This run uses the IHP SG13G2 PDK with a modified .lib file. The gates' delay, capacitance and power values were changed, so the results differ from those of the original IHP SG13G2. The other PDK files (.lef, .gds, wire RC) are unchanged.

`config.mk`:
```
export PLATFORM = ihp-sg13g2
export DESIGN_NAME = branch_predictor
export DESIGN_NICKNAME = d
export VERILOG_FILES = /design/src/rtl/branch_predictor.sv
export SDC_FILE = /design/constraint.sdc
export NUM_CORES = 1
export LEC_CHECK = 0
export BUFFER_PORTS_ARGS = -buffer_cell sg13g2_buf_2
export CAP_MARGIN = 20
export CORE_MARGIN = 22
export CORE_UTILIZATION = 47
export CTS_BUF_LIST = sg13g2_buf_16
export DETAILED_ROUTE_END_ITERATION = 10
export GPL_TIMING_DRIVEN = 0
export LIB_FILES = /design/modified/sg13g2_stdcell_typ_1p20V_25C.lib
export PLACE_DENSITY = 0.66
export SYNTH_ARGS = -nofsm -noshare
export SYNTH_HDL_FRONTEND = slang
export SYNTH_SLANG_ARGS = --single-unit
```
`constraint.sdc`:
```
create_clock -name clk -period 5.1 [get_ports clk]
set_input_delay 1.02 -clock clk [delete_from_list [all_inputs] [get_ports clk]]
set_output_delay 1.02 -clock clk [all_outputs]
set_load 0.05 [all_outputs]
```
`src/rtl/branch_predictor.sv`:
```
// ---------------------------------------------------------------------------
// branch_predictor
//
// Dynamic conditional-branch predictor for the five-stage RV32I pipeline.
// Decode asks for a prediction through the lookup port. MEM trains a table of
// 2-bit saturating counters through the update port. Two saturating
// performance counters track resolved branches and mispredictions.
//
// Configuration macro: BRANCH_PREDICTOR_GSHARE_EN
//   defined   -> a global history register is XORed into the lookup index
//                (gshare). History is trained at MEM resolution only.
//   undefined -> the index is the PC bits alone (bimodal).
//
// Parameters:
//   INDEX_BITS           log2 of pattern table depth (legal 2..10, default 6)
//
// Ports:
//   clk                  pipeline clock, rising-edge active
//   rst_n                asynchronous active-low reset
//   i_lookup_valid       decode-stage instruction is a conditional branch
//   i_lookup_pc          PC of the decode-stage instruction
//   i_lookup_offset      sign-extended B-type immediate
//   o_predicted          predict taken (qualified by i_lookup_valid)
//   o_predicted_target   i_lookup_pc + i_lookup_offset (mod 2^32)
//   o_predicted_index    table index used for this lookup
//   i_update_valid       MEM-stage instruction is a resolved conditional branch
//   i_update_taken       resolved outcome
//   i_update_predicted   prediction carried down the pipe with this branch
//   i_update_index       table index carried down the pipe with this branch
//   o_branch_count       resolved branches, saturating
//   o_mispredict_count   mispredicted branches, saturating
// ---------------------------------------------------------------------------
module branch_predictor #(
    parameter int INDEX_BITS = 6
) (
    input  logic                  clk,
    input  logic                  rst_n,
    input  logic                  i_lookup_valid,
    input  logic [31:0]           i_lookup_pc,
    input  logic [31:0]           i_lookup_offset,
    output logic                  o_predicted,
    output logic [31:0]           o_predicted_target,
    output logic [INDEX_BITS-1:0] o_predicted_index,
    input  logic                  i_update_valid,
    input  logic                  i_update_taken,
    input  logic                  i_update_predicted,
    input  logic [INDEX_BITS-1:0] i_update_index,
    output logic [31:0]           o_branch_count,
    output logic [31:0]           o_mispredict_count
);

    localparam int DEPTH = 1 << INDEX_BITS;

    logic [1:0]            r_pht [DEPTH];
    logic [31:0]           r_branch_count;
    logic [31:0]           r_mispredict_count;
    logic [INDEX_BITS-1:0] w_pc_idx;
    logic [INDEX_BITS-1:0] w_idx;
    logic [1:0]            w_cur;
    logic [1:0]            w_next;
    logic                  w_unused_pc_bits;

    // Instructions are word aligned, so PC bits [1:0] carry no information.
    assign w_pc_idx = i_lookup_pc[INDEX_BITS+1:2];
    assign w_unused_pc_bits = ^{i_lookup_pc[31:INDEX_BITS+2], i_lookup_pc[1:0]};

`ifdef BRANCH_PREDICTOR_GSHARE_EN
    logic [INDEX_BITS-1:0] r_ghr;

    // History shifts in resolved outcomes only, so it never needs repair on a flush.
    always_ff @(posedge clk or negedge rst_n) begin
        if (!rst_n) begin
            r_ghr <= '0;
        end else if (i_update_valid) begin
            r_ghr <= {r_ghr[INDEX_BITS-2:0], i_update_taken};
        end
    end

    assign w_idx = w_pc_idx ^ r_ghr;
`else
    assign w_idx = w_pc_idx;
`endif

    // Lookup reads registered state only, so a same-cycle update is not bypassed.
    assign o_predicted        = i_lookup_valid & r_pht[w_idx][1];
    assign o_predicted_target = i_lookup_pc + i_lookup_offset;
    assign o_predicted_index  = w_idx;

    // Saturating step of the 2-bit counter being trained.
    assign w_cur = r_pht[i_update_index];
    always_comb begin
        w_next = w_cur;
        if (i_update_taken) begin
            if (w_cur != 2'b11) begin
                w_next = w_cur + 2'b01;
            end
        end else begin
            if (w_cur != 2'b00) begin
                w_next = w_cur - 2'b01;
            end
        end
    end

    // Every entry starts weak not-taken so the first taken outcome flips it.
    always_ff @(posedge clk or negedge rst_n) begin
        if (!rst_n) begin
            for (int i = 0; i < DEPTH; i++) begin
                r_pht[i] <= 2'b01;
            end
        end else if (i_update_valid) begin
            r_pht[i_update_index] <= w_next;
        end
    end

    always_ff @(posedge clk or negedge rst_n) begin
        if (!rst_n) begin
            r_branch_count     <= '0;
            r_mispredict_count <= '0;
        end else if (i_update_valid) begin
            if (r_branch_count != 32'hFFFF_FFFF) begin
                r_branch_count <= r_branch_count + 32'd1;
            end
            if ((i_update_predicted ^ i_update_taken) &&
                (r_mispredict_count != 32'hFFFF_FFFF)) begin
                r_mispredict_count <= r_mispredict_count + 32'd1;
            end
        end
    end

    assign o_branch_count     = r_branch_count;
    assign o_mispredict_count = r_mispredict_count;

endmodule

```
`ihp-sg13g2_excerpts/config.mk`:
```
# From ihp-sg13g2/config.mk (excerpt)
# The design's config.mk overrides what is set with ?=.
export DONT_USE_CELLS += \
sg13g2_lgcp_1 \
sg13g2_sighold \
sg13g2_slgcp_1 \
sg13g2_dfrbp_2
export IO_PLACER_V ?= Metal2
export IO_PLACER_H ?= Metal3
export MIN_ROUTING_LAYER    ?= Metal2
export MAX_ROUTING_LAYER    ?= Metal5
```
`ihp-sg13g2_excerpts/tech.lef`:
```
# From ihp-sg13g2/lef/sg13g2_tech.lef (excerpt)
LAYER Metal1
  TYPE ROUTING ;
  DIRECTION HORIZONTAL ;
  PITCH 0.42 ;
  WIDTH 0.16 ;
END Metal1
LAYER Metal2
  TYPE ROUTING ;
  DIRECTION VERTICAL ;
  PITCH 0.48 ;
  WIDTH 0.20 ;
END Metal2
LAYER Metal3
  TYPE ROUTING ;
  DIRECTION HORIZONTAL ;
  PITCH 0.42 ;
  WIDTH 0.20 ;
END Metal3
LAYER Metal4
  TYPE ROUTING ;
  DIRECTION VERTICAL ;
  PITCH 0.48 ;
  WIDTH 0.20 ;
END Metal4
LAYER Metal5
  TYPE ROUTING ;
  DIRECTION HORIZONTAL ;
  PITCH 0.42 ;
  WIDTH 0.20 ;
END Metal5
# From ihp-sg13g2/lef/sg13g2_stdcell.lef (excerpt)
SITE CoreSite
  CLASS CORE ;
  SIZE 0.48 BY 3.78 ;
END CoreSite
```
`ihp-sg13g2_excerpts/setRC.tcl`:
```
# From ihp-sg13g2/setRC.tcl (excerpt)
# kohm/um and pF/um, for estimates until the routed wires are extracted.
set_layer_rc -layer Metal2 -resistance 2.53519E-03 -capacitance 1.69121E-04
set_layer_rc -layer Metal3 -resistance 1.54329E-03 -capacitance 1.82832E-04
set_layer_rc -layer Metal4 -resistance 6.31424E-04 -capacitance 1.66454E-04
set_layer_rc -layer Metal5 -resistance 6.84051E-04 -capacitance 8.57431E-05
set_wire_rc -signal -resistance 2.07259E-03 -capacitance 1.73072E-04
set_wire_rc -clock -resistance 2.48603E-03 -capacitance 1.44812E-04
```
`ihp-sg13g2_excerpts/modified/cells.lib`:
```
/* Modified .lib (not the original IHP SG13G2 values) */
/* An excerpt, not the whole library; the values are the modified ones that the flow read. It holds,
   for a selection of cell families, the type with the most total area after synthesis (run 1). Some
   cells of the worst setup path after layout (run 1) are included. Delay tables are given for some
   arcs of that path, cut to the rows and columns near its slews and loads. Where several tables fit
   an arc's edges, the slowest sets its delay; tables that set no delay on this path are left out.
   The other tables are samples, cut to their first index points. Everything else is left out. */
/* /design/modified/sg13g2_stdcell_typ_1p20V_25C.lib (modified) */
library (sg13g2_stdcell_typ_1p20V_25C) {
  delay_model : table_lookup;
  capacitive_load_unit (1,pf);
  leakage_power_unit : "1pW";
  time_unit : "1ns";
  voltage_unit : "1V";
  input_threshold_pct_fall : 50;
  input_threshold_pct_rise : 50;
  nom_voltage : 1.2;
  output_threshold_pct_fall : 50;
  output_threshold_pct_rise : 50;
  slew_lower_threshold_pct_fall : 20;
  slew_lower_threshold_pct_rise : 20;
  slew_upper_threshold_pct_fall : 80;
  slew_upper_threshold_pct_rise : 80;
  power_lut_template (POWER_7x7ds1) {
    variable_1 : input_transition_time;
    variable_2 : total_output_net_capacitance;
  }
  lu_table_template (TIMING_DELAY_7x7ds1) {
    variable_1 : input_net_transition;
    variable_2 : total_output_net_capacitance;
  }
  power_lut_template (passive_POWER_7x1ds1) {
    variable_1 : input_transition_time;
  }
  cell (sg13g2_a22oi_1) {
    area : 10.8486;
    cell_leakage_power : 191.634;
    pin (Y) {
      direction : "output";
      function : "!((A1*A2)+(B1*B2))";
      timing () {
        related_pin : "A1";
        timing_sense : negative_unate;
        timing_type : combinational;
        when : "(A2 * B1)";
        cell_rise (TIMING_DELAY_7x7ds1) {
          index_1 ("0.0966, 0.174, 0.3294");
          index_2 ("0.001, 0.0234");
          values ( \
            "0.0697238, 0.186028", \
            "0.0838529, 0.209592", \
            "0.101634, 0.250968" \
          );
        }
      }
    }
    pin (A1) {
      direction : "input";
      capacitance : 0.00353812;
      rise_capacitance : 0.00351185;
      fall_capacitance : 0.00356438;
    }
    pin (A2) {
      direction : "input";
      capacitance : 0.00352909;
      rise_capacitance : 0.00358765;
      fall_capacitance : 0.00347054;
    }
    pin (B1) {
      direction : "input";
      capacitance : 0.00346317;
      rise_capacitance : 0.00361956;
      fall_capacitance : 0.0033068;
    }
    pin (B2) {
      direction : "input";
      capacitance : 0.00343754;
      rise_capacitance : 0.00350982;
      fall_capacitance : 0.00336528;
    }
  }
  cell (sg13g2_and2_1) {
    area : 9.072;
    cell_leakage_power : 225.68;
    pin (X) {
      direction : "output";
      function : "(A*B)";
    }
    pin (A) {
      direction : "input";
      capacitance : 0.00272054;
      rise_capacitance : 0.00272248;
      fall_capacitance : 0.00271859;
    }
    pin (B) {
      direction : "input";
      capacitance : 0.00271365;
      rise_capacitance : 0.00277077;
      fall_capacitance : 0.00265653;
    }
  }
  cell (sg13g2_and4_1) {
    area : 14.5152;
    pin (X) {
      direction : "output";
      function : "(A*B*C*D)";
      timing () {
        related_pin : "A";
        timing_sense : positive_unate;
        timing_type : combinational;
        cell_rise (TIMING_DELAY_7x7ds1) {
          index_1 ("0.0186, 0.0966");
          index_2 ("0.001, 0.0234, 0.039");
          values ( \
            "0.114921, 0.198617, 0.24464", \
            "0.145299, 0.229687, 0.275629" \
          );
        }
      }
    }
    pin (A) {
      direction : "input";
      capacitance : 0.00253565;
      rise_capacitance : 0.00252135;
      fall_capacitance : 0.00254996;
    }
    pin (B) {
      direction : "input";
      capacitance : 0.0026705;
      rise_capacitance : 0.00270738;
      fall_capacitance : 0.0026336;
    }
    pin (C) {
      direction : "input";
      capacitance : 0.00266557;
      rise_capacitance : 0.00271242;
      fall_capacitance : 0.00261873;
    }
    pin (D) {
      direction : "input";
      capacitance : 0.00267409;
      rise_capacitance : 0.00273104;
      fall_capacitance : 0.00261713;
    }
  }
  cell (sg13g2_buf_1) {
    area : 7.2576;
    cell_leakage_power : 178.714;
    pin (X) {
      direction : "output";
      function : "A";
    }
    pin (A) {
      direction : "input";
      capacitance : 0.00316875;
      rise_capacitance : 0.00320982;
      fall_capacitance : 0.00312767;
    }
  }
  cell (sg13g2_buf_2) {
    area : 9.072;
    pin (X) {
      direction : "output";
      function : "A";
      timing () {
        related_pin : "A";
        timing_sense : positive_unate;
        timing_type : combinational;
        cell_rise (TIMING_DELAY_7x7ds1) {
          index_1 ("0.0186, 0.0966, 0.174");
          index_2 ("0.001, 0.0468, 0.078, 0.1296");
          values ( \
            "0.0409299, 0.0921275, 0.124076, 0.1766", \
            "0.0682611, 0.120248, 0.152161, 0.204649", \
            "0.0859451, 0.139013, 0.170975, 0.223528" \
          );
        }
      }
    }
    pin (A) {
      direction : "input";
      capacitance : 0.00366696;
      rise_capacitance : 0.0037282;
      fall_capacitance : 0.00360573;
    }
  }
  cell (sg13g2_dfrbpq_1) {
    area : 48.9888;
    cell_leakage_power : 648.355;
    pin (Q) {
      direction : "output";
      function : "IQ";
      timing () {
        related_pin : "CLK";
        timing_sense : non_unate;
        timing_type : rising_edge;
        cell_rise (TIMING_DELAY_7x7ds1) {
          index_1 ("0.0186, 0.0966");
          index_2 ("0.001, 0.0234, 0.039");
          values ( \
            "0.115671, 0.163951, 0.196005", \
            "0.143473, 0.192179, 0.224319" \
          );
        }
      }
    }
    pin (CLK) {
      direction : "input";
      capacitance : 0.00274198;
      rise_capacitance : 0.00293966;
      fall_capacitance : 0.00251136;
      internal_power () {
        rise_power (passive_POWER_7x1ds1) {
          index_1 ("0.0186, 0.0966, 0.174");
          values ( \
            "0.0131457, 0.012686, 0.0127174" \
          );
        }
      }
    }
    pin (D) {
      direction : "input";
      capacitance : 0.00140542;
      rise_capacitance : 0.00139543;
      fall_capacitance : 0.00141542;
    }
    pin (RESET_B) {
      direction : "input";
      capacitance : 0.00503579;
      rise_capacitance : 0.00504562;
      fall_capacitance : 0.0050276;
    }
    ff (IQ,IQN) {
      clear : "RESET_B'";
      clocked_on : "CLK";
      next_state : "D";
    }
  }
  cell (sg13g2_inv_1) {
    area : 5.4432;
    cell_leakage_power : 81.2741;
    pin (Y) {
      direction : "output";
      function : "!(A)";
      timing () {
        related_pin : "A";
        timing_sense : negative_unate;
        timing_type : combinational;
        cell_rise (TIMING_DELAY_7x7ds1) {
          index_1 ("0.0186, 0.0966, 0.174");
          index_2 ("0.001, 0.0234, 0.039");
          values ( \
            "0.0135727, 0.056032, 0.0845704", \
            "0.02629, 0.0840701, 0.113746", \
            "0.0326431, 0.10628, 0.139416" \
          );
        }
      }
    }
    pin (A) {
      direction : "input";
      capacitance : 0.00272408;
      rise_capacitance : 0.00277324;
      fall_capacitance : 0.00267492;
    }
  }
  cell (sg13g2_mux2_1) {
    area : 18.144;
    cell_leakage_power : 369.509;
    pin (X) {
      direction : "output";
      function : "(!S*A0)+(S*A1)";
      timing () {
        related_pin : "S";
        timing_sense : positive_unate;
        timing_type : combinational;
        when : "(!A0 * A1)";
        cell_rise (TIMING_DELAY_7x7ds1) {
          index_1 ("0.0966, 0.174");
          index_2 ("0.001, 0.0234");
          values ( \
            "0.0929995, 0.150293", \
            "0.112106, 0.170307" \
          );
        }
      }
      internal_power () {
        related_pin : "S";
        rise_power (POWER_7x7ds1) {
          index_1 ("0.0186, 0.0966, 0.174");
          index_2 ("0.001, 0.0234");
          values ( \
            "0.00998445, 0.0104031", \
            "0.00988397, 0.0102814", \
            "0.00984965, 0.0101692" \
          );
        }
      }
    }
    pin (A0) {
      direction : "input";
      capacitance : 0.00372594;
      rise_capacitance : 0.00378283;
      fall_capacitance : 0.00366903;
    }
    pin (A1) {
      direction : "input";
      capacitance : 0.00386538;
      rise_capacitance : 0.00392205;
      fall_capacitance : 0.00380871;
    }
    pin (S) {
      direction : "input";
      capacitance : 0.00676742;
      rise_capacitance : 0.00682943;
      fall_capacitance : 0.0067054;
    }
  }
  cell (sg13g2_nand2_1) {
    area : 7.2576;
    cell_leakage_power : 87.7452;
    pin (Y) {
      direction : "output";
      function : "!(A*B)";
    }
    pin (A) {
      direction : "input";
      capacitance : 0.00354969;
      rise_capacitance : 0.003601;
      fall_capacitance : 0.00349839;
    }
    pin (B) {
      direction : "input";
      capacitance : 0.00366309;
      rise_capacitance : 0.00380812;
      fall_capacitance : 0.00351805;
    }
  }
  cell (sg13g2_nand4_1) {
    area : 10.8864;
    pin (Y) {
      direction : "output";
      function : "!(A*B*C*D)";
      timing () {
        related_pin : "B";
        timing_sense : negative_unate;
        timing_type : combinational;
        cell_rise (TIMING_DELAY_7x7ds1) {
          index_1 ("0.0186, 0.0966");
          index_2 ("0.001, 0.0234");
          values ( \
            "0.0284315, 0.0861376", \
            "0.0544972, 0.125737" \
          );
        }
      }
    }
    pin (A) {
      direction : "input";
      capacitance : 0.00353137;
      rise_capacitance : 0.00357004;
      fall_capacitance : 0.00349268;
    }
    pin (B) {
      direction : "input";
      capacitance : 0.00370272;
      rise_capacitance : 0.00382159;
      fall_capacitance : 0.00358384;
    }
    pin (C) {
      direction : "input";
      capacitance : 0.00372576;
      rise_capacitance : 0.00386026;
      fall_capacitance : 0.00359126;
    }
    pin (D) {
      direction : "input";
      capacitance : 0.00368919;
      rise_capacitance : 0.00383916;
      fall_capacitance : 0.00353923;
    }
  }
  cell (sg13g2_nor2_1) {
    area : 7.2576;
    cell_leakage_power : 111.947;
    pin (Y) {
      direction : "output";
      function : "!(A+B)";
    }
    pin (A) {
      direction : "input";
      capacitance : 0.00425695;
      rise_capacitance : 0.00421705;
      fall_capacitance : 0.00429685;
    }
    pin (B) {
      direction : "input";
      capacitance : 0.00408668;
      rise_capacitance : 0.00418988;
      fall_capacitance : 0.00398348;
    }
  }
  cell (sg13g2_nor4_1) {
    area : 10.8864;
    pin (Y) {
      direction : "output";
      function : "!(A+B+C+D)";
      timing () {
        related_pin : "A";
        timing_sense : negative_unate;
        timing_type : combinational;
        cell_fall (TIMING_DELAY_7x7ds1) {
          index_1 ("0.0186, 0.0966, 0.174");
          index_2 ("0.001, 0.0234");
          values ( \
            "0.0271155, 0.0774564", \
            "0.0588505, 0.121496", \
            "0.0785121, 0.156107" \
          );
        }
      }
    }
    pin (A) {
      direction : "input";
      capacitance : 0.00418145;
      rise_capacitance : 0.00413336;
      fall_capacitance : 0.00422953;
    }
    pin (B) {
      direction : "input";
      capacitance : 0.0042042;
      rise_capacitance : 0.00419142;
      fall_capacitance : 0.00421697;
    }
    pin (C) {
      direction : "input";
      capacitance : 0.00416126;
      rise_capacitance : 0.00418064;
      fall_capacitance : 0.00414187;
    }
    pin (D) {
      direction : "input";
      capacitance : 0.00396563;
      rise_capacitance : 0.00409424;
      fall_capacitance : 0.00383702;
    }
  }
  cell (sg13g2_o21ai_1) {
    area : 9.072;
    cell_leakage_power : 134.238;
    pin (Y) {
      direction : "output";
      function : "!((A1+A2)*B1)";
      timing () {
        related_pin : "A1";
        timing_sense : negative_unate;
        timing_type : combinational;
        cell_rise (TIMING_DELAY_7x7ds1) {
          index_1 ("0.0186, 0.0966");
          index_2 ("0.001, 0.0234, 0.039");
          values ( \
            "0.0521364, 0.174429, 0.258168", \
            "0.0743717, 0.199705, 0.283664" \
          );
        }
      }
    }
    pin (A1) {
      direction : "input";
      capacitance : 0.00374242;
      rise_capacitance : 0.00384524;
      fall_capacitance : 0.0036396;
    }
    pin (A2) {
      direction : "input";
      capacitance : 0.00370807;
      rise_capacitance : 0.00391557;
      fall_capacitance : 0.00350056;
    }
    pin (B1) {
      direction : "input";
      capacitance : 0.00356269;
      rise_capacitance : 0.00366258;
      fall_capacitance : 0.0034628;
    }
  }
  cell (sg13g2_or2_1) {
    area : 9.072;
    cell_leakage_power : 128.682;
    pin (X) {
      direction : "output";
      function : "(A+B)";
      timing () {
        related_pin : "B";
        timing_sense : positive_unate;
        timing_type : combinational;
        cell_fall (TIMING_DELAY_7x7ds1) {
          index_1 ("0.0186, 0.0966, 0.174");
          index_2 ("0.001, 0.0234");
          values ( \
            "0.0937578, 0.164367", \
            "0.128595, 0.200147", \
            "0.153303, 0.226506" \
          );
        }
      }
    }
    pin (A) {
      direction : "input";
      capacitance : 0.00288844;
      rise_capacitance : 0.00287738;
      fall_capacitance : 0.00289948;
    }
    pin (B) {
      direction : "input";
      capacitance : 0.00268763;
      rise_capacitance : 0.00274828;
      fall_capacitance : 0.00262697;
    }
  }
  cell (sg13g2_xnor2_1) {
    area : 14.5152;
    cell_leakage_power : 208.401;
    pin (Y) {
      direction : "output";
      function : "!(A^B)";
      timing () {
        related_pin : "A";
        timing_sense : non_unate;
        timing_type : combinational;
        cell_fall (TIMING_DELAY_7x7ds1) {
          index_1 ("0.174, 0.3294");
          index_2 ("0.001, 0.0234, 0.039");
          values ( \
            "0.101698, 0.225151, 0.297037", \
            "0.129196, 0.281083, 0.361194" \
          );
        }
      }
      internal_power () {
        related_pin : "B";
        rise_power (POWER_7x7ds1) {
          index_1 ("0.0186, 0.0966");
          index_2 ("0.001, 0.0234, 0.039");
          values ( \
            "0.00787511, 0.00784238, 0.00766372", \
            "0.0075413, 0.00769737, 0.00765944" \
          );
        }
      }
    }
    pin (A) {
      direction : "input";
      capacitance : 0.00517205;
      rise_capacitance : 0.00520258;
      fall_capacitance : 0.00514151;
    }
    pin (B) {
      direction : "input";
      capacitance : 0.00468125;
      rise_capacitance : 0.00470084;
      fall_capacitance : 0.00466165;
    }
  }
}
```
Results with the modified .lib:
# [Word level (Yosys, flattened, before mapping)]
# Cells that the tools add are included.
[totals] register_bits=192 in_bits=76 out_inout_bits=103 wordCells=98
[classes] n_addsub=5 n_lt_le_gt_ge=3 eq_ne=3 mux=12 bitwise=4 n_reduce_logical=5
[ops] op="128-bit bitwise mux" n=1
[ops] op="32-bit by 1-bit adder with 32-bit output (second input constant)" n=2
[ops] op="32-bit inequality test (second input constant)" n=2
[ops] op="32-bit adder" n=1
[ops] op="2-bit binary-select mux with 6-bit select" n=2
[ops] op="2-bit 2-to-1 mux" n=8
[ops] op="7-bit greater-or-equal comparator (second input constant)" n=2
[ops] op="6-bit NOT with 7-bit output" n=2
[ops] op="2-bit demux with 6-bit select" n=1
[ops] op="7-bit by 1-bit less-than comparator with 1-bit output (second input constant)" n=1
[ops] op="2-bit AND reduction" n=2
[ops] op="2-bit by 1-bit adder with 2-bit output (second input constant)" n=1
[ops] op="1-bit logical AND" n=2
[ops] op="2-bit inequality test (second input constant)" n=1
[ops] op="2-bit nonzero test" n=1
[ops] op="2-bit by 1-bit subtractor with 2-bit output (second input constant)" n=1
[ops] op="1-bit bitwise AND" n=1
[ops] op="1-bit XOR" n=1

# [Depth between registers and ports, before layout]
# Gate-level depths: netlist (run 1).
[depth] ltp_word=8 ltp_mapped=17 mapped_depth_nobuf=13

# [Least setup slack after synthesis (run 1)]
# Ideal clock, no wire load.
[synth_timing] path_type="input to output" from="in i_lookup_pc[15]" to="out o_predicted_target[29]" t_arrival_ns=2.798 t_required_ns=4.080 path_slack_ns=1.282 stages=15 cell_sequence="buf_2 o21ai_1 a221oi_1 nor4_1 nor4_1 nor4_1 a221oi_1 buf_2 o21ai_1 nand4_1 buf_2 o21ai_1 nand2_1 a21oi_1 xor2_1"
[synth_via] elab_chain_cells=1
[synth_rtl] item="start: declaration" line="39" source="input logic [31:0] i_lookup_pc,"
[synth_rtl] item="32-bit adder" line="86" source="assign o_predicted_target = i_lookup_pc + i_lookup_offset;"
[synth_rtl] item="end: declaration" line="42" source="output logic [31:0] o_predicted_target,"
# Every way passes these cells.

# [Worst setup path in the final report (run 1)]
[layout_timing] from="in i_lookup_pc[6]" to="out o_predicted_target[31]"
# The elaborated chain is that of the path after synthesis.

# [Use of the excerpt's cells after synthesis (run 1)]
[synth_cells_by_type] cell_type="dfrbpq_1" n=192 total_area_um2=9405.8
[synth_cells_by_type] cell_type="mux2_1" n=132 total_area_um2=2395.0
[synth_cells_by_type] cell_type="xnor2_1" n=81 total_area_um2=1175.7
[synth_cells_by_type] cell_type="nor2_1" n=95 total_area_um2=689.5
[synth_cells_by_type] cell_type="o21ai_1" n=66 total_area_um2=598.8
[synth_cells_by_type] cell_type="nand2_1" n=79 total_area_um2=573.4
[synth_cells_by_type] cell_type="a22oi_1" n=41 total_area_um2=444.8
[synth_cells_by_type] cell_type="buf_1" n=42 total_area_um2=304.8
[synth_cells_by_type] cell_type="nand4_1" n=22 total_area_um2=239.5
[synth_cells_by_type] cell_type="nor4_1" n=17 total_area_um2=185.1
[synth_cells_by_type] cell_type="and2_1" n=20 total_area_um2=181.4
[synth_cells_by_type] cell_type="buf_2" n=20 total_area_um2=181.4
[synth_cells_by_type] cell_type="or2_1" n=15 total_area_um2=136.1
[synth_cells_by_type] cell_type="inv_1" n=19 total_area_um2=103.4
[synth_cells_by_type] cell_type="and4_1" n=7 total_area_um2=101.6
[synth_cells_by_type] cell_type="types not in the excerpt (20)" n=241 total_area_um2=3173.4
[synth_cells_by_type] cell_type="all cells" n=1089 total_area_um2=19889.7

# [Slew, load and delay along the final worst setup path (run 1)]
# Extracted parasitics: loads include the wires, and delays are computed at the effective capacitance, not at the whole load.
[layout_path_start] path_type="input to output" input_arrival_ns=1.0200
[layout_path_arcs] cell_type="buf_2" arc="A -> X" edges="rise -> rise" input_wire_delay_ns=0.0001 input_slew_ns=0.0003 fanout=2 output_load_pF=0.0103 cell_delay_ns=0.0448 t_out_ns=1.0650
[layout_path_arcs] cell_type="buf_1" arc="A -> X" edges="rise -> rise" input_wire_delay_ns=0.0001 input_slew_ns=0.0227 fanout=8 output_load_pF=0.0670 cell_delay_ns=0.1736 t_out_ns=1.2386
[layout_path_arcs] cell_type="xnor2_1" arc="A -> Y" edges="rise -> fall" input_wire_delay_ns=0.0002 input_slew_ns=0.2018 fanout=2 output_load_pF=0.0091 cell_delay_ns=0.1528 t_out_ns=1.3917
[layout_path_arcs] cell_type="or2_1" arc="B -> X" edges="fall -> fall" input_wire_delay_ns=0.0000 input_slew_ns=0.0921 fanout=2 output_load_pF=0.0155 cell_delay_ns=0.1728 t_out_ns=1.5646
[layout_path_arcs] cell_type="nor4_2" arc="D -> Y" edges="fall -> rise" input_wire_delay_ns=0.0002 input_slew_ns=0.0707 fanout=2 output_load_pF=0.0098 cell_delay_ns=0.1214 t_out_ns=1.6862
[layout_path_arcs] cell_type="nand3_1" arc="C -> Y" edges="rise -> fall" input_wire_delay_ns=0.0001 input_slew_ns=0.1369 fanout=2 output_load_pF=0.0196 cell_delay_ns=0.1935 t_out_ns=1.8798
[layout_path_arcs] cell_type="a22oi_1" arc="A1 -> Y" edges="fall -> rise" input_wire_delay_ns=0.0006 input_slew_ns=0.1682 fanout=1 output_load_pF=0.0055 cell_delay_ns=0.1078 t_out_ns=1.9881
[layout_path_arcs] cell_type="nor4_1" arc="A -> Y" edges="rise -> fall" input_wire_delay_ns=0.0000 input_slew_ns=0.0765 fanout=1 output_load_pF=0.0058 cell_delay_ns=0.0636 t_out_ns=2.0517
[layout_path_arcs] cell_type="a221oi_1" arc="A1 -> Y" edges="fall -> rise" input_wire_delay_ns=0.0000 input_slew_ns=0.0525 fanout=1 output_load_pF=0.0061 cell_delay_ns=0.1405 t_out_ns=2.1923
[layout_path_arcs] cell_type="buf_2" arc="A -> X" edges="rise -> rise" input_wire_delay_ns=0.0001 input_slew_ns=0.1212 fanout=6 output_load_pF=0.0338 cell_delay_ns=0.1110 t_out_ns=2.3033
[layout_path_arcs] cell_type="nand3_1" arc="C -> Y" edges="rise -> fall" input_wire_delay_ns=0.0005 input_slew_ns=0.0582 fanout=1 output_load_pF=0.0043 cell_delay_ns=0.0825 t_out_ns=2.3864
[layout_path_arcs] cell_type="nand4_1" arc="B -> Y" edges="fall -> rise" input_wire_delay_ns=0.0000 input_slew_ns=0.0566 fanout=1 output_load_pF=0.0047 cell_delay_ns=0.0517 t_out_ns=2.4381
[layout_path_arcs] cell_type="buf_2" arc="A -> X" edges="rise -> rise" input_wire_delay_ns=0.0000 input_slew_ns=0.0466 fanout=8 output_load_pF=0.0403 cell_delay_ns=0.0945 t_out_ns=2.5326
[layout_path_arcs] cell_type="nand3_1" arc="C -> Y" edges="rise -> fall" input_wire_delay_ns=0.0007 input_slew_ns=0.0666 fanout=1 output_load_pF=0.0046 cell_delay_ns=0.0868 t_out_ns=2.6202
[layout_path_arcs] cell_type="a21oi_1" arc="A2 -> Y" edges="fall -> rise" input_wire_delay_ns=0.0000 input_slew_ns=0.0749 fanout=1 output_load_pF=0.0122 cell_delay_ns=0.1216 t_out_ns=2.7418
[layout_path_arcs] cell_type="mux2_1" arc="S -> X" edges="rise -> rise" input_wire_delay_ns=0.0002 input_slew_ns=0.1086 fanout=1 output_load_pF=0.0039 cell_delay_ns=0.1034 t_out_ns=2.8454
[layout_path_arcs] cell_type="and4_1" arc="A -> X" edges="rise -> rise" input_wire_delay_ns=0.0000 input_slew_ns=0.0291 fanout=1 output_load_pF=0.0047 cell_delay_ns=0.1328 t_out_ns=2.9783
[layout_path_arcs] cell_type="buf_2" arc="A -> X" edges="rise -> rise" input_wire_delay_ns=0.0000 input_slew_ns=0.0447 fanout=1 output_load_pF=0.0540 cell_delay_ns=0.1082 t_out_ns=3.0866
[layout_capture] t_arrival_ns=3.0876 t_required_ns=4.0800 path_slack_ns=0.9924

Results with the modified .lib:
==> out/results.txt, run 1 <==
# clock sinks - 192
total of hold buffers inserted after clock tree synthesis - 0
endpoints failing hold - 0
syn_area_per_cell - 18.27 sq um
largest net degree at the start of global routing - 17
via density per instance - 6.616
data arrival time of the critical path - 3.09 ns
clock period minus worst slack - 4.108 ns
violated checks - max-fanout violations
kind of critical path - input port to output pin
NumNets Final - 1457
area share of the largest cell type after synthesis - 47.29%
fraction of layout instances using a drive strength above 1 - 18.13%
via count - 9123
Warnings, synthesis - 1
normalized max-slew margin - 73.76%
tap cell instance count - 0
placer's final routability congestion estimate - 0.5787
mean routed wirelength per cell - 33.50 um
number of remaining DRC errors - 0
Post-Route WL - 46.19 mm
area of the placeable core - 41930 sq um
area enclosed by the die boundary - 62360 sq um
first-pass GRT wire length - 68.26 mm
worst hold slack after final layout - 0.2284 ns
Metal3 Track Usage GR - 16.35%
final HPWL from detailed placement - 35.69 mm
grt ovf - 0
CTS tree - done
Fill cells - 2195
worst-path maximum fanout - 8
number of cells upsized or downsized after cts - 0
worst-margin pin slew - 0.6580 ns
portion of the clock cycle consumed by the worst path in the final layout - 80.54%
number of failing setup endpoints in the final timing report - 0
cell accounting for the most synthesized area - dfrbpq_1
clock-pin slew on the worst setup and hold paths - 0.02 ns
worst setup slack before clock tree synthesis - 1.017 ns
count of distinct cell types in the synthesized netlist - 35
Clock Latency Late Sink - 0.23 ns
number of instances in the synthesized netlist - 1089
final worst clock skew - 0.009406 ns
clock tree root driver cell - buf_16
Most Crowded Layer GR - Metal2
1st-pass router iterations - 4
area of the mapped netlist - 19890 sq um
Setup Buffers After CTS - 0
deepest level of the CTS H-tree - 5
overall routing resource usage - 9.662%
unrepaired setup endpoints after global routing - no
die width - 249.7 um
boundary pin count - 179
multi-input gate area in the final layout - 9867 sq um
Max Clock Freq - 243.4 MHz
commonest non-fill, non-tap cells in the layout - dfrbpq_1 (192), buf_2 (189), mux2_1 (132)
most common flop cell mapped by yosys - dfrbpq_1
nets in the synthesized netlist - 1165
cell types occupying the most area after synthesis - dfrbpq_1 (47%), mux2_1 (12%), xnor2_1 (5.9%)
Core Rows - 54
Port Buffer Count - 169
Metal2 Use GR - 22.60%
total negative setup slack - 0 ns
number of cells after detailed placement - 1330
total power divided by cell area - 247.0 nW/um^2
count of final max-slew check failures - 0
PnR worst setup slack - 0.9924 ns
startpoint class of the critical path - input port
antenna diode instance count - 0
Worst setup EP type - output pin
die height - 249.7 um
number of max-fanout violations in the final report - 1
initial standard-cell utilization of the core - 47.43%
P_leak - 2036 nW
maximum vdd ir drop - 0.007665 V
largest buffer count on any clock path - 3
Seq cells post-synth - 192
number of antenna violations at the first check in global routing - 0
number of standard cells in the layout, taps in and fillers out - 1379
GR Metal4 Demand/Resource - 0.3672%
via count of the first global-routing pass - 9381
share of synthesized area occupied by flip-flops and latches - 47.29%
number of violations reported at the end of detailed-routing iteration 0 - 517
Register Area - 9406 sq um
most common cell after layout, fill and taps aside - dfrbpq_1
critical path data required time - 4.08 ns
TritonCTS Buffers - 49
Antenna Nets Post-Route - 0
worst hold path class - register to register
outcome - finished with violations
area growth from synthesis to layout - 21.51%
total of max-cap violations - 0
[per-stage QoR]
step	util, %	power [mW]	instance area, sq um
4_1_cts	57.64	5.981	24170
6_report	57.64	5.969	24170
3_5_place_dp	52.34	3.630	21950
5_1_grt	57.64	6.105	24170
3_3_place_gp	51.09	3.605	21420
2_1_floorplan	-	3.350	19890
[synthesized netlist by cell type (3+ instances only)]
cell	number
mux4_1	19
a21oi_1	25
inv_1	19
and2_1	20
xnor2_1	81
mux2_1	132
a22oi_1	41
nor2_1	95
and3_1	8
xor2_1	40
a21o_1	17
nand2_1	79
or2_1	15
nand3b_1	3
nor4_2	3
nor4_1	17
nand4_1	22
a221oi_1	6
nor2_2	3
nand3_1	38
buf_2	20
nor2b_1	18
nand2b_1	42
and4_1	7
dfrbpq_1	192
buf_1	42
o21ai_1	66
nor3_1	10
[critical path, stage by stage]
cell and delay (ns):
buf_2 0.04, buf_1 0.17, xnor2_1 0.15, or2_1 0.17, nor4_2 0.12, nand3_1 0.19, a22oi_1 0.11, nor4_1 0.06
a221oi_1 0.14, buf_2 0.11, nand3_1 0.08, nand4_1 0.05, buf_2 0.09, nand3_1 0.09, a21oi_1 0.12, mux2_1 0.10
and4_1 0.13, buf_2 0.11
[worst paths after layout]
kind / endpoint / start / cells after the start / slack [ns]
max in group asynchronous: o_branch_count[23] / rst_n / 6 / 3.39
max reg2reg: o_branch_count[21] / o_branch_count[12] / 16 / 3.02
min: o_mispredict_count[25] / o_mispredict_count[25] / 1 / 0.23
min in group asynchronous: r_pht[20] / rst_n / 3 / 1.17
min reg2reg: o_mispredict_count[25] / o_mispredict_count[25] / 1 / 0.23
max: o_predicted_target[31] / i_lookup_pc[6] / 18 / 0.99
[logic make-up after synthesis]
logic type	share of synthesized area, %
muxes	15.68
xor gates and xnor gates	8.830
and+or+nand+nor	17.18
DFF	47.29
AOI/OAI and AO/OA	7.910
buffers and inverters	3.111
[final cells by class]
cell class / count / area share (%)
clock buffer: 49 / 9.196
inverter: 19 / 0.4279
multi-input combinational: 814 / 40.82
buffer: 64 / 2.132
timing repair buffer: 241 / 8.505
sequential: 192 / 38.92
[sequential cells by signal, summed over array words and instances (netlist names)]
| signal | flops |
|---|---|
| r_pht | 128 |
| o_branch_count | 32 |
| o_mispredict_count | 32 |
[report_power, final]
part	total [mW]	switching [mW]	internal, mW
combinational	0.760	0.445	0.315
sequential	2.86	0.109	2.75
clock	2.35	0.630	1.72
[layer usage]
metal / vias up / wire (um)
Metal4: 9 / 1966
Metal3: 253 / 21990
Metal5: - / 51
Metal2: 4286 / 22180
Metal1: 4575 / -
No activity file was read; power rests on OpenSTA's default activity.
==> run 2: changes to the inputs <==
--- a/config.mk
+++ b/config.mk
@@ -13,7 +13,7 @@
 export DETAILED_ROUTE_END_ITERATION = 10
 export GPL_TIMING_DRIVEN = 0
 export LIB_FILES = /design/modified/sg13g2_stdcell_typ_1p20V_25C.lib
-export PLACE_DENSITY = 0.66
+export PLACE_DENSITY = 0.69
 export SYNTH_ARGS = -nofsm -noshare
 export SYNTH_HDL_FRONTEND = slang
 export SYNTH_SLANG_ARGS = --single-unit
==> constraint.sdc (replaced) <==
create_clock -name clk -period 3.7 [get_ports clk]
set_input_delay 0.74 -clock clk [delete_from_list [all_inputs] [get_ports clk]]
set_output_delay 0.74 -clock clk [all_outputs]
set_load 0.05 [all_outputs]
Results with the modified .lib:
==> out/results.txt, run 2 (same netlist as run 1, synthesis figures left out) <==
number of failing setup endpoints in the final timing report - 0 (unchanged)
commonest non-fill, non-tap cells in the layout - dfrbpq_1 (192), buf_2 (190), mux2_1 (132)
Core Rows - 54 (unchanged)
worst reg2reg path startpoint - o_branch_count[12]
die width - 249.7 um (unchanged)
flip-flop count of the largest register, all copies and words added - 128 (unchanged)
boundary pin count - 179 (unchanged)
Post-Route WL - 46.04 mm (-0.32%)
placer's final routability congestion estimate - 0.5764 (-0.40%)
die height - 249.7 um (unchanged)
largest stage delay on the critical path - 0.18 ns (about the same)
grt ovf - 0 (unchanged)
data arrival time of the critical path - 2.80 ns (-0.29 ns)
# clock sinks - 192 (unchanged)
area of the placeable core - 41930 sq um (unchanged)
antenna diode instance count - 0 (unchanged)
Metal4 layer wire length in the routed design - 2.186 mm (+11%)
tap cell instance count - 0 (unchanged)
Endpoint, Worst Hold - o_mispredict_count[29]
worst-margin pin slew - 0.6359 ns (-0.02216 ns)
Clock Latency Late Sink - 0.23 ns (about the same)
NumNets Final - 1456 (-0.069%)
startpoint class of the critical path - input port
via density per instance - 6.627 (+0.17%)
Reg2Reg Depth - 16 (unchanged)
Top cell by count, worst path - buf_2
PnR worst setup slack - 0.1629 ns (-0.8295 ns)
Worst setup EP type - output pin
clock tree root driver cell - buf_16
number of cells traversed by the worst hold path - 2 (+1)
number of remaining DRC errors - 0 (unchanged)
fraction of layout instances using a drive strength above 1 - 18.21% (+0.086 points)
wl on Metal2 - 21.90 mm (-1.3%)
kind of critical path - input port to output pin
setup slack of the worst register-to-register path - 1.66 ns (-1.36 ns)
maximum vdd ir drop - 0.004482 V (-42%)
1st-pass router iterations - 5 (+1)
wire length on Metal3 - 21.95 mm (-0.20%)
number of antenna violations at the first check in global routing - 0 (unchanged)
initial standard-cell utilization of the core - 47.43% (unchanged)
violated checks - max-fanout violations
mean routed wirelength per cell - 33.41 um (-0.25%)
total of max-cap violations - 0 (unchanged)
normalized max-slew margin - 74.64% (+0.88 points)
Critical Path, Cell by Cell - buf_2, buf_1, xnor2_1, or2_1, nor4_2, nand3_1, buf_2, a22oi_1, nor4_1, a221oi_1, buf_2, nand3_1, nand4_1, buf_2, nand3_1, a21oi_1, mux2_1, and4_1, buf_2
overall routing resource usage - 9.639% (-0.023 points)
Antenna Nets Post-Route - 0 (unchanged)
via count of the first global-routing pass - 9453 (+0.77%)
TritonCTS Buffers - 49 (unchanged)
total power divided by cell area - 340.8 nW/um^2 (+38%)
portion of the clock cycle consumed by the worst path in the final layout - 95.60%
total negative setup slack - 0 ns (unchanged)
number of cells after detailed placement - 1328 (-0.15%)
worst setup slack before clock tree synthesis - 0.1278 ns (-0.8888 ns)
deepest level of the CTS H-tree - 5 (unchanged)
first-pass GRT wire length - 68.57 mm (+0.46%)
largest buffer count on any clock path - 3 (unchanged)
unrepaired setup endpoints after global routing - no
final HPWL from detailed placement - 35.25 mm (-1.2%)
worst-path maximum fanout - 8 (unchanged)
P_leak - 2041 nW (+0.25%)
final worst clock skew - 0.003677 ns (-0.005729 ns)
total of hold buffers inserted after clock tree synthesis - 0 (unchanged)
number of violations reported at the end of detailed-routing iteration 0 - 528 (+2.1%)
number of standard cells in the layout, taps in and fillers out - 1378 (-0.073%)
Port Buffer Count - 169 (unchanged)
critical path data required time - 2.96 ns (-1.12 ns)
highest metal used - Metal5
outcome - finished with violations
number of max-fanout violations in the final report - 1 (unchanged)
capturing point of the worst reg2reg path - o_branch_count[21]
endpoints failing hold - 0 (unchanged)
critical hold path startpoint - o_mispredict_count[29]
worst hold slack after final layout - 0.2229 ns (-0.005522 ns)
largest reg by FF count - r_pht
clock-pin slew on the worst setup and hold paths - 0.01 ns (about the same)
area growth from synthesis to layout - 21.48% (about the same)
area enclosed by the die boundary - 62360 sq um (unchanged)
most common cell after layout, fill and taps aside - dfrbpq_1
largest net degree at the start of global routing - 17 (unchanged)
final standard cell utilization of the core - 57.62% (about the same)
count of final max-slew check failures - 0 (unchanged)
clock period minus worst slack - 3.537 ns
Max Clock Freq - 282.7 MHz
via count - 9132 (+0.099%)
highest-delay cell along the critical path - buf_1
CTS tree - done
worst hold path class - register to register
-- run 2: changes by cell type in the layout (fill, tap and decap cells not counted) --
| cell | delta |
|---|---|
| buf_1 | -2 |
| buf_2 | +1 |
-- run 2: layout make-up --
class	count	area, sq um
Multi-Input combinational cell	814	9867
Inverter	19	103.4
Timing Repair Buffer	240	2050
Sequential cell	192	9406
Fill cell	2182	17770
Clock buffer	49	2223
Buffer	64	515.3
-- run 2: timing repair --
action,in CTS,in global routing
endpoints found under the setup margin,0,1
setup buffers,0,1
resized for setup,0,0
-- run 2: power by group --
part | internal [mW] | total [mW] | switching, mW
Clock | 2.36 | 3.24 | 0.874
Sequential | 3.79 | 3.94 | 0.150
Combinational | 0.434 | 1.05 | 0.616
Total | 6.59 | 8.24 | 1.64
-- run 2: worst max-delay path by stage --
stage | start | to | slack, ns | depth (start not counted)
2_1_floorplan | i_lookup_pc[15] | o_predicted_target[29] | 0.44 | 15
3_3_place_gp | i_lookup_pc[10] | o_predicted_target[31] | 0.26 | 17
3_5_place_dp | i_lookup_pc[6] | o_predicted_target[31] | 0.13 | 18
4_1_cts | i_lookup_pc[6] | o_predicted_target[31] | 0.12 | 18
5_1_grt | i_lookup_pc[6] | o_predicted_target[31] | 0.01 | 19
6_report | i_lookup_pc[6] | o_predicted_target[31] | 0.16 | 19
-- run 2: worst max-delay path: cells and delay by family --
| family | cells | cell delay, ns |
|---|---|---|
| muxes | 1 | 0.10 |
| AOI/OAI and AO/OA | 3 | 0.34 |
| and+or+nand+nor | 8 | 0.83 |
| buffers and inverters | 6 | 0.62 |
| xor gates and xnor gates | 1 | 0.17 |
-- run 2: per-stage QoR --
| step | total power, mW | instance area [sq um] |
|---|---|---|
| 2_1_floorplan | 4.617 | 19890 |
| 3_3_place_gp | 4.970 | 21420 |
| 3_5_place_dp | 5.003 | 21930 |
| 4_1_cts | 8.245 | 24160 |
| 5_1_grt | 8.410 | 24160 |
| 6_report | 8.235 | 24160 |
-- run 2: metal layers --
metal | vias to the layer above | GRT usage [%]
Metal1 | 4582 | -
Metal2 | 4262 | 22.67
Metal3 | 284 | 16.25
Metal4 | 4 | 0.3248
Metal5 | - | 0
==> run 3: changes to the inputs <==
--- a/config.mk
+++ b/config.mk
@@ -5,6 +5,7 @@
 export SDC_FILE = /design/constraint.sdc
 export NUM_CORES = 1
 export LEC_CHECK = 0
+export ABC_AREA = 1
 export BUFFER_PORTS_ARGS = -buffer_cell sg13g2_buf_2
 export CAP_MARGIN = 20
 export CORE_MARGIN = 22
@@ -13,7 +14,8 @@
 export DETAILED_ROUTE_END_ITERATION = 10
 export GPL_TIMING_DRIVEN = 0
 export LIB_FILES = /design/modified/sg13g2_stdcell_typ_1p20V_25C.lib
-export PLACE_DENSITY = 0.69
+export PLACE_DENSITY = 0.68
+export SKIP_LAST_GASP = 1
 export SYNTH_ARGS = -nofsm -noshare
 export SYNTH_HDL_FRONTEND = slang
 export SYNTH_SLANG_ARGS = --single-unit
Results with the modified .lib:
==> out/results.txt, run 3 <==
number of failing setup endpoints in the final timing report - 0 (unchanged)
number of instances in the synthesized netlist - 1471 (+35%)
grt ovf - 0 (unchanged)
number of cells after detailed placement - 1728 (+30%)
outcome - finished with violations
die height - 253.7 um (+1.6%)
antenna diode instance count - 0 (unchanged)
Core Rows - 55 (+1.9%)
area of the mapped netlist - 20670 sq um (+3.9%)
portion of the clock cycle consumed by the worst path in the final layout - 94.52% (-1.1 points)
placer's final routability congestion estimate - 0.5591 (-3.0%)
NumNets Final - 1862 (+28%)
overall routing resource usage - 10.42% (+0.78 points)
total of max-cap violations - 0 (unchanged)
total negative setup slack - 0 ns (unchanged)
clock period minus worst slack - 3.497 ns (-0.03991 ns)
Fill cells - 2392 (+9.6%)
first-pass GRT wire length - 77.24 mm (+13%)
worst hold slack after final layout - 0.2153 ns (-0.007612 ns)
most common cell in the synthesized netlist - nand2_1
total of hold buffers inserted after clock tree synthesis - 0 (unchanged)
maximum vdd ir drop - 0.01278 V (+190%)
PnR worst setup slack - 0.2028 ns (+0.03991 ns)
most frequent cells after synthesis - nand2_1 (284), dfrbpq_1 (192), inv_1 (183)
area share of the largest cell type after synthesis - 45.52% (-1.8 points)
Port Buffer Count - 172 (+1.8%)
highest-delay cell along the critical path - nand4_1
sequential group share of total power - 47.1% (-0.8 points)
area of the placeable core - 43510 sq um (+3.8%)
clock-pin slew on the worst setup and hold paths - 0.02 ns (about the same)
share of synthesized area occupied by flip-flops and latches - 45.52% (-1.8 points)
data arrival time of the critical path - 2.76 ns (-0.04 ns)
kind of critical path - input port to output pin
Switching Fraction - 21.08% (+1.2 points)
Seq cells post-synth - 192 (unchanged)
violated checks - max-fanout violations
largest reg by FF count - r_pht
P_leak - 2067 nW (+1.3%)
via count - 11.05k (+21%)
Max Clock Freq - 285.9 MHz (+1.1%)
critical path data required time - 2.96 ns (about the same)
via density per instance - 6.194 (-6.5%)
Worst setup EP type - output pin
tap cell instance count - 0 (unchanged)
final standard cell utilization of the core - 57.81% (+0.18 points)
clock network fraction of design power - 39.6% (+0.3 points)
TritonCTS Buffers - 49 (unchanged)
most common cell after layout, fill and taps aside - nand2_1
part of the total power dissipated in combinational logic - 13.3% (+0.5 points)
commonest non-fill, non-tap cells in the layout - nand2_1 (283), dfrbpq_1 (192), inv_1 (183)
area enclosed by the die boundary - 64360 sq um (+3.2%)
1st-pass router iterations - 5 (unchanged)
initial standard-cell utilization of the core - 47.50% (+0.064 points)
via count of the first global-routing pass - 10.83k (+15%)
top cell family by delay on the critical path - simple AND/OR/NAND/NOR gates
largest buffer count on any clock path - 3 (unchanged)
worst-margin pin slew - 0.5766 ns (-0.05925 ns)
boundary pin count - 179 (unchanged)
Antenna Nets Post-Route - 0 (unchanged)
count of distinct cell types in the synthesized netlist - 31 (-11%)
Warnings, synthesis - 1 (unchanged)
cell accounting for the most synthesized area - dfrbpq_1
number of antenna violations at the first check in global routing - 0 (unchanged)
final worst clock skew - 0.009604 ns (+0.005928 ns)
worst-path maximum fanout - 8 (unchanged)
number of max-fanout violations in the final report - 1 (unchanged)
mean routed wirelength per cell - 29.28 um (-12%)
CTS tree - done
largest net degree at the start of global routing - 17 (unchanged)
most common flop cell mapped by yosys - dfrbpq_1
number of standard cells in the layout, taps in and fillers out - 1784 (+29%)
total power divided by cell area - 328.0 nW/um^2 (-3.8%)
clock tree root driver cell - buf_16
startpoint class of the critical path - input port
normalized max-slew margin - 77.00% (+2.4 points)
Post-Route WL - 52.24 mm (+13%)
area growth from synthesis to layout - 21.70%
nets in the synthesized netlist - 1547 (+33%)
Top cell by count, worst path - nand3_1
deepest level of the CTS H-tree - 5 (unchanged)
Internal - 6.508 mW (-1.3%)
number of remaining DRC errors - 0 (unchanged)
Clock Latency Late Sink - 0.23 ns (about the same)
syn_area_per_cell - 14.05 sq um (-23%)
worst hold path class - register to register
Critical Path, Cell by Cell - buf_1, buf_4, xor2_1, nand2_1, nand3_1, nand3_1, nand2_1, nand3_1, nand2_1, nand3_1, nand2_2, a21oi_1, o21ai_1, a21oi_2, o21ai_1, nand4_1, a21oi_2, nor2_1, o21ai_1, xnor2_1, buf_4
cell types occupying the most area after synthesis - dfrbpq_1 (46%), nand2_1 (10%), o21ai_1 (7.6%)
number of violations reported at the end of detailed-routing iteration 0 - 645 (+22%)
flip-flop count of the largest register, all copies and words added - 128 (unchanged)
# clock sinks - 192 (unchanged)
count of final max-slew check failures - 0 (unchanged)
Psw - 1.739 mW (+6.0%)
largest stage delay on the critical path - 0.18 ns (about the same)
die width - 253.7 um (+1.6%)
worst setup slack before clock tree synthesis - -0.01381 ns (-0.1416 ns)
worst path bufs/invs - 3 (-3)
fraction of layout instances using a drive strength above 1 - 15.02% (-3.2 points)
endpoints failing hold - 0 (unchanged)
final HPWL from detailed placement - 40.65 mm (+15%)
unrepaired setup endpoints after global routing - yes
[run 3: cell type report]
type	count	area [sq um]	share of cell area, %
Sequential cell	192	9406	37.40
Buffer	62	553.4	2.200
Timing Repair Buffer	264	2243	8.916
Multi-Input combinational cell	1033	9723	38.66
Clock buffer	49	2223	8.837
Inverter	184	1003	3.989
[run 3: worst paths after layout]
check                                   from                     end  slack, ns  cells after the start
min                                r_pht[42]               r_pht[42]       0.22                      2
max                           i_lookup_pc[2]  o_predicted_target[28]       0.20                     21
max in group asynchronous              rst_n               r_pht[87]       2.19                      6
min in group asynchronous              rst_n                r_pht[0]       0.95                      3
max reg2reg                o_branch_count[0]      o_branch_count[22]       0.97                     22
min reg2reg                        r_pht[42]               r_pht[42]       0.22                      2
[run 3: cell families after synthesis]
group	after synthesis	share of synthesized area (%)
buf+inv	246	7.533
xor+xnor	75	5.268
flops	192	45.52
simple gates	608	23.64
compound gates	308	14.35
mux	42	3.688
[run 3: metrics by stage]
step / instance area (sq um) / power [mW]
CTS: 25070 / 8.241
detailed placement: 22840 / 4.978
floorplan: 20670 / 4.571
finish: 25150 / 8.249
global route: 25150 / 8.445
global placement: 22230 / 4.930
[run 3: tightest hold or removal path, delay by kind of cell, from the launching register on]
kind / cells / cell delay, ns
compound gates: 1 / 0.04
buf+inv: 1 / 0.03
flops: 1 / 0.12
[run 3: repair_timing]
item	in CTS	in global routing
pin swaps	1	5
setup buffers	0	7
endpoints found under the setup margin	2	7
resized for setup	1	6
gates cloned	0	0
[run 3: metal layers]
metal	track usage, %	vias up	routed length (um)
Metal4	1.189	9	3645
Metal3	16.77	451	23250
Metal1	-	5575	-
Metal5	0	-	38
Metal2	24.67	5015	25310
[run 3: power groups by stage]
stage	registers, mW	clock network (mW)	logic, mW
6_report	3.89	3.26	1.10
5_1_grt	3.91	3.36	1.18
4_1_cts	3.89	3.27	1.09
3_5_place_dp	3.90	0	1.08
3_3_place_gp	3.91	0	1.02
2_1_floorplan	3.96	0	0.612
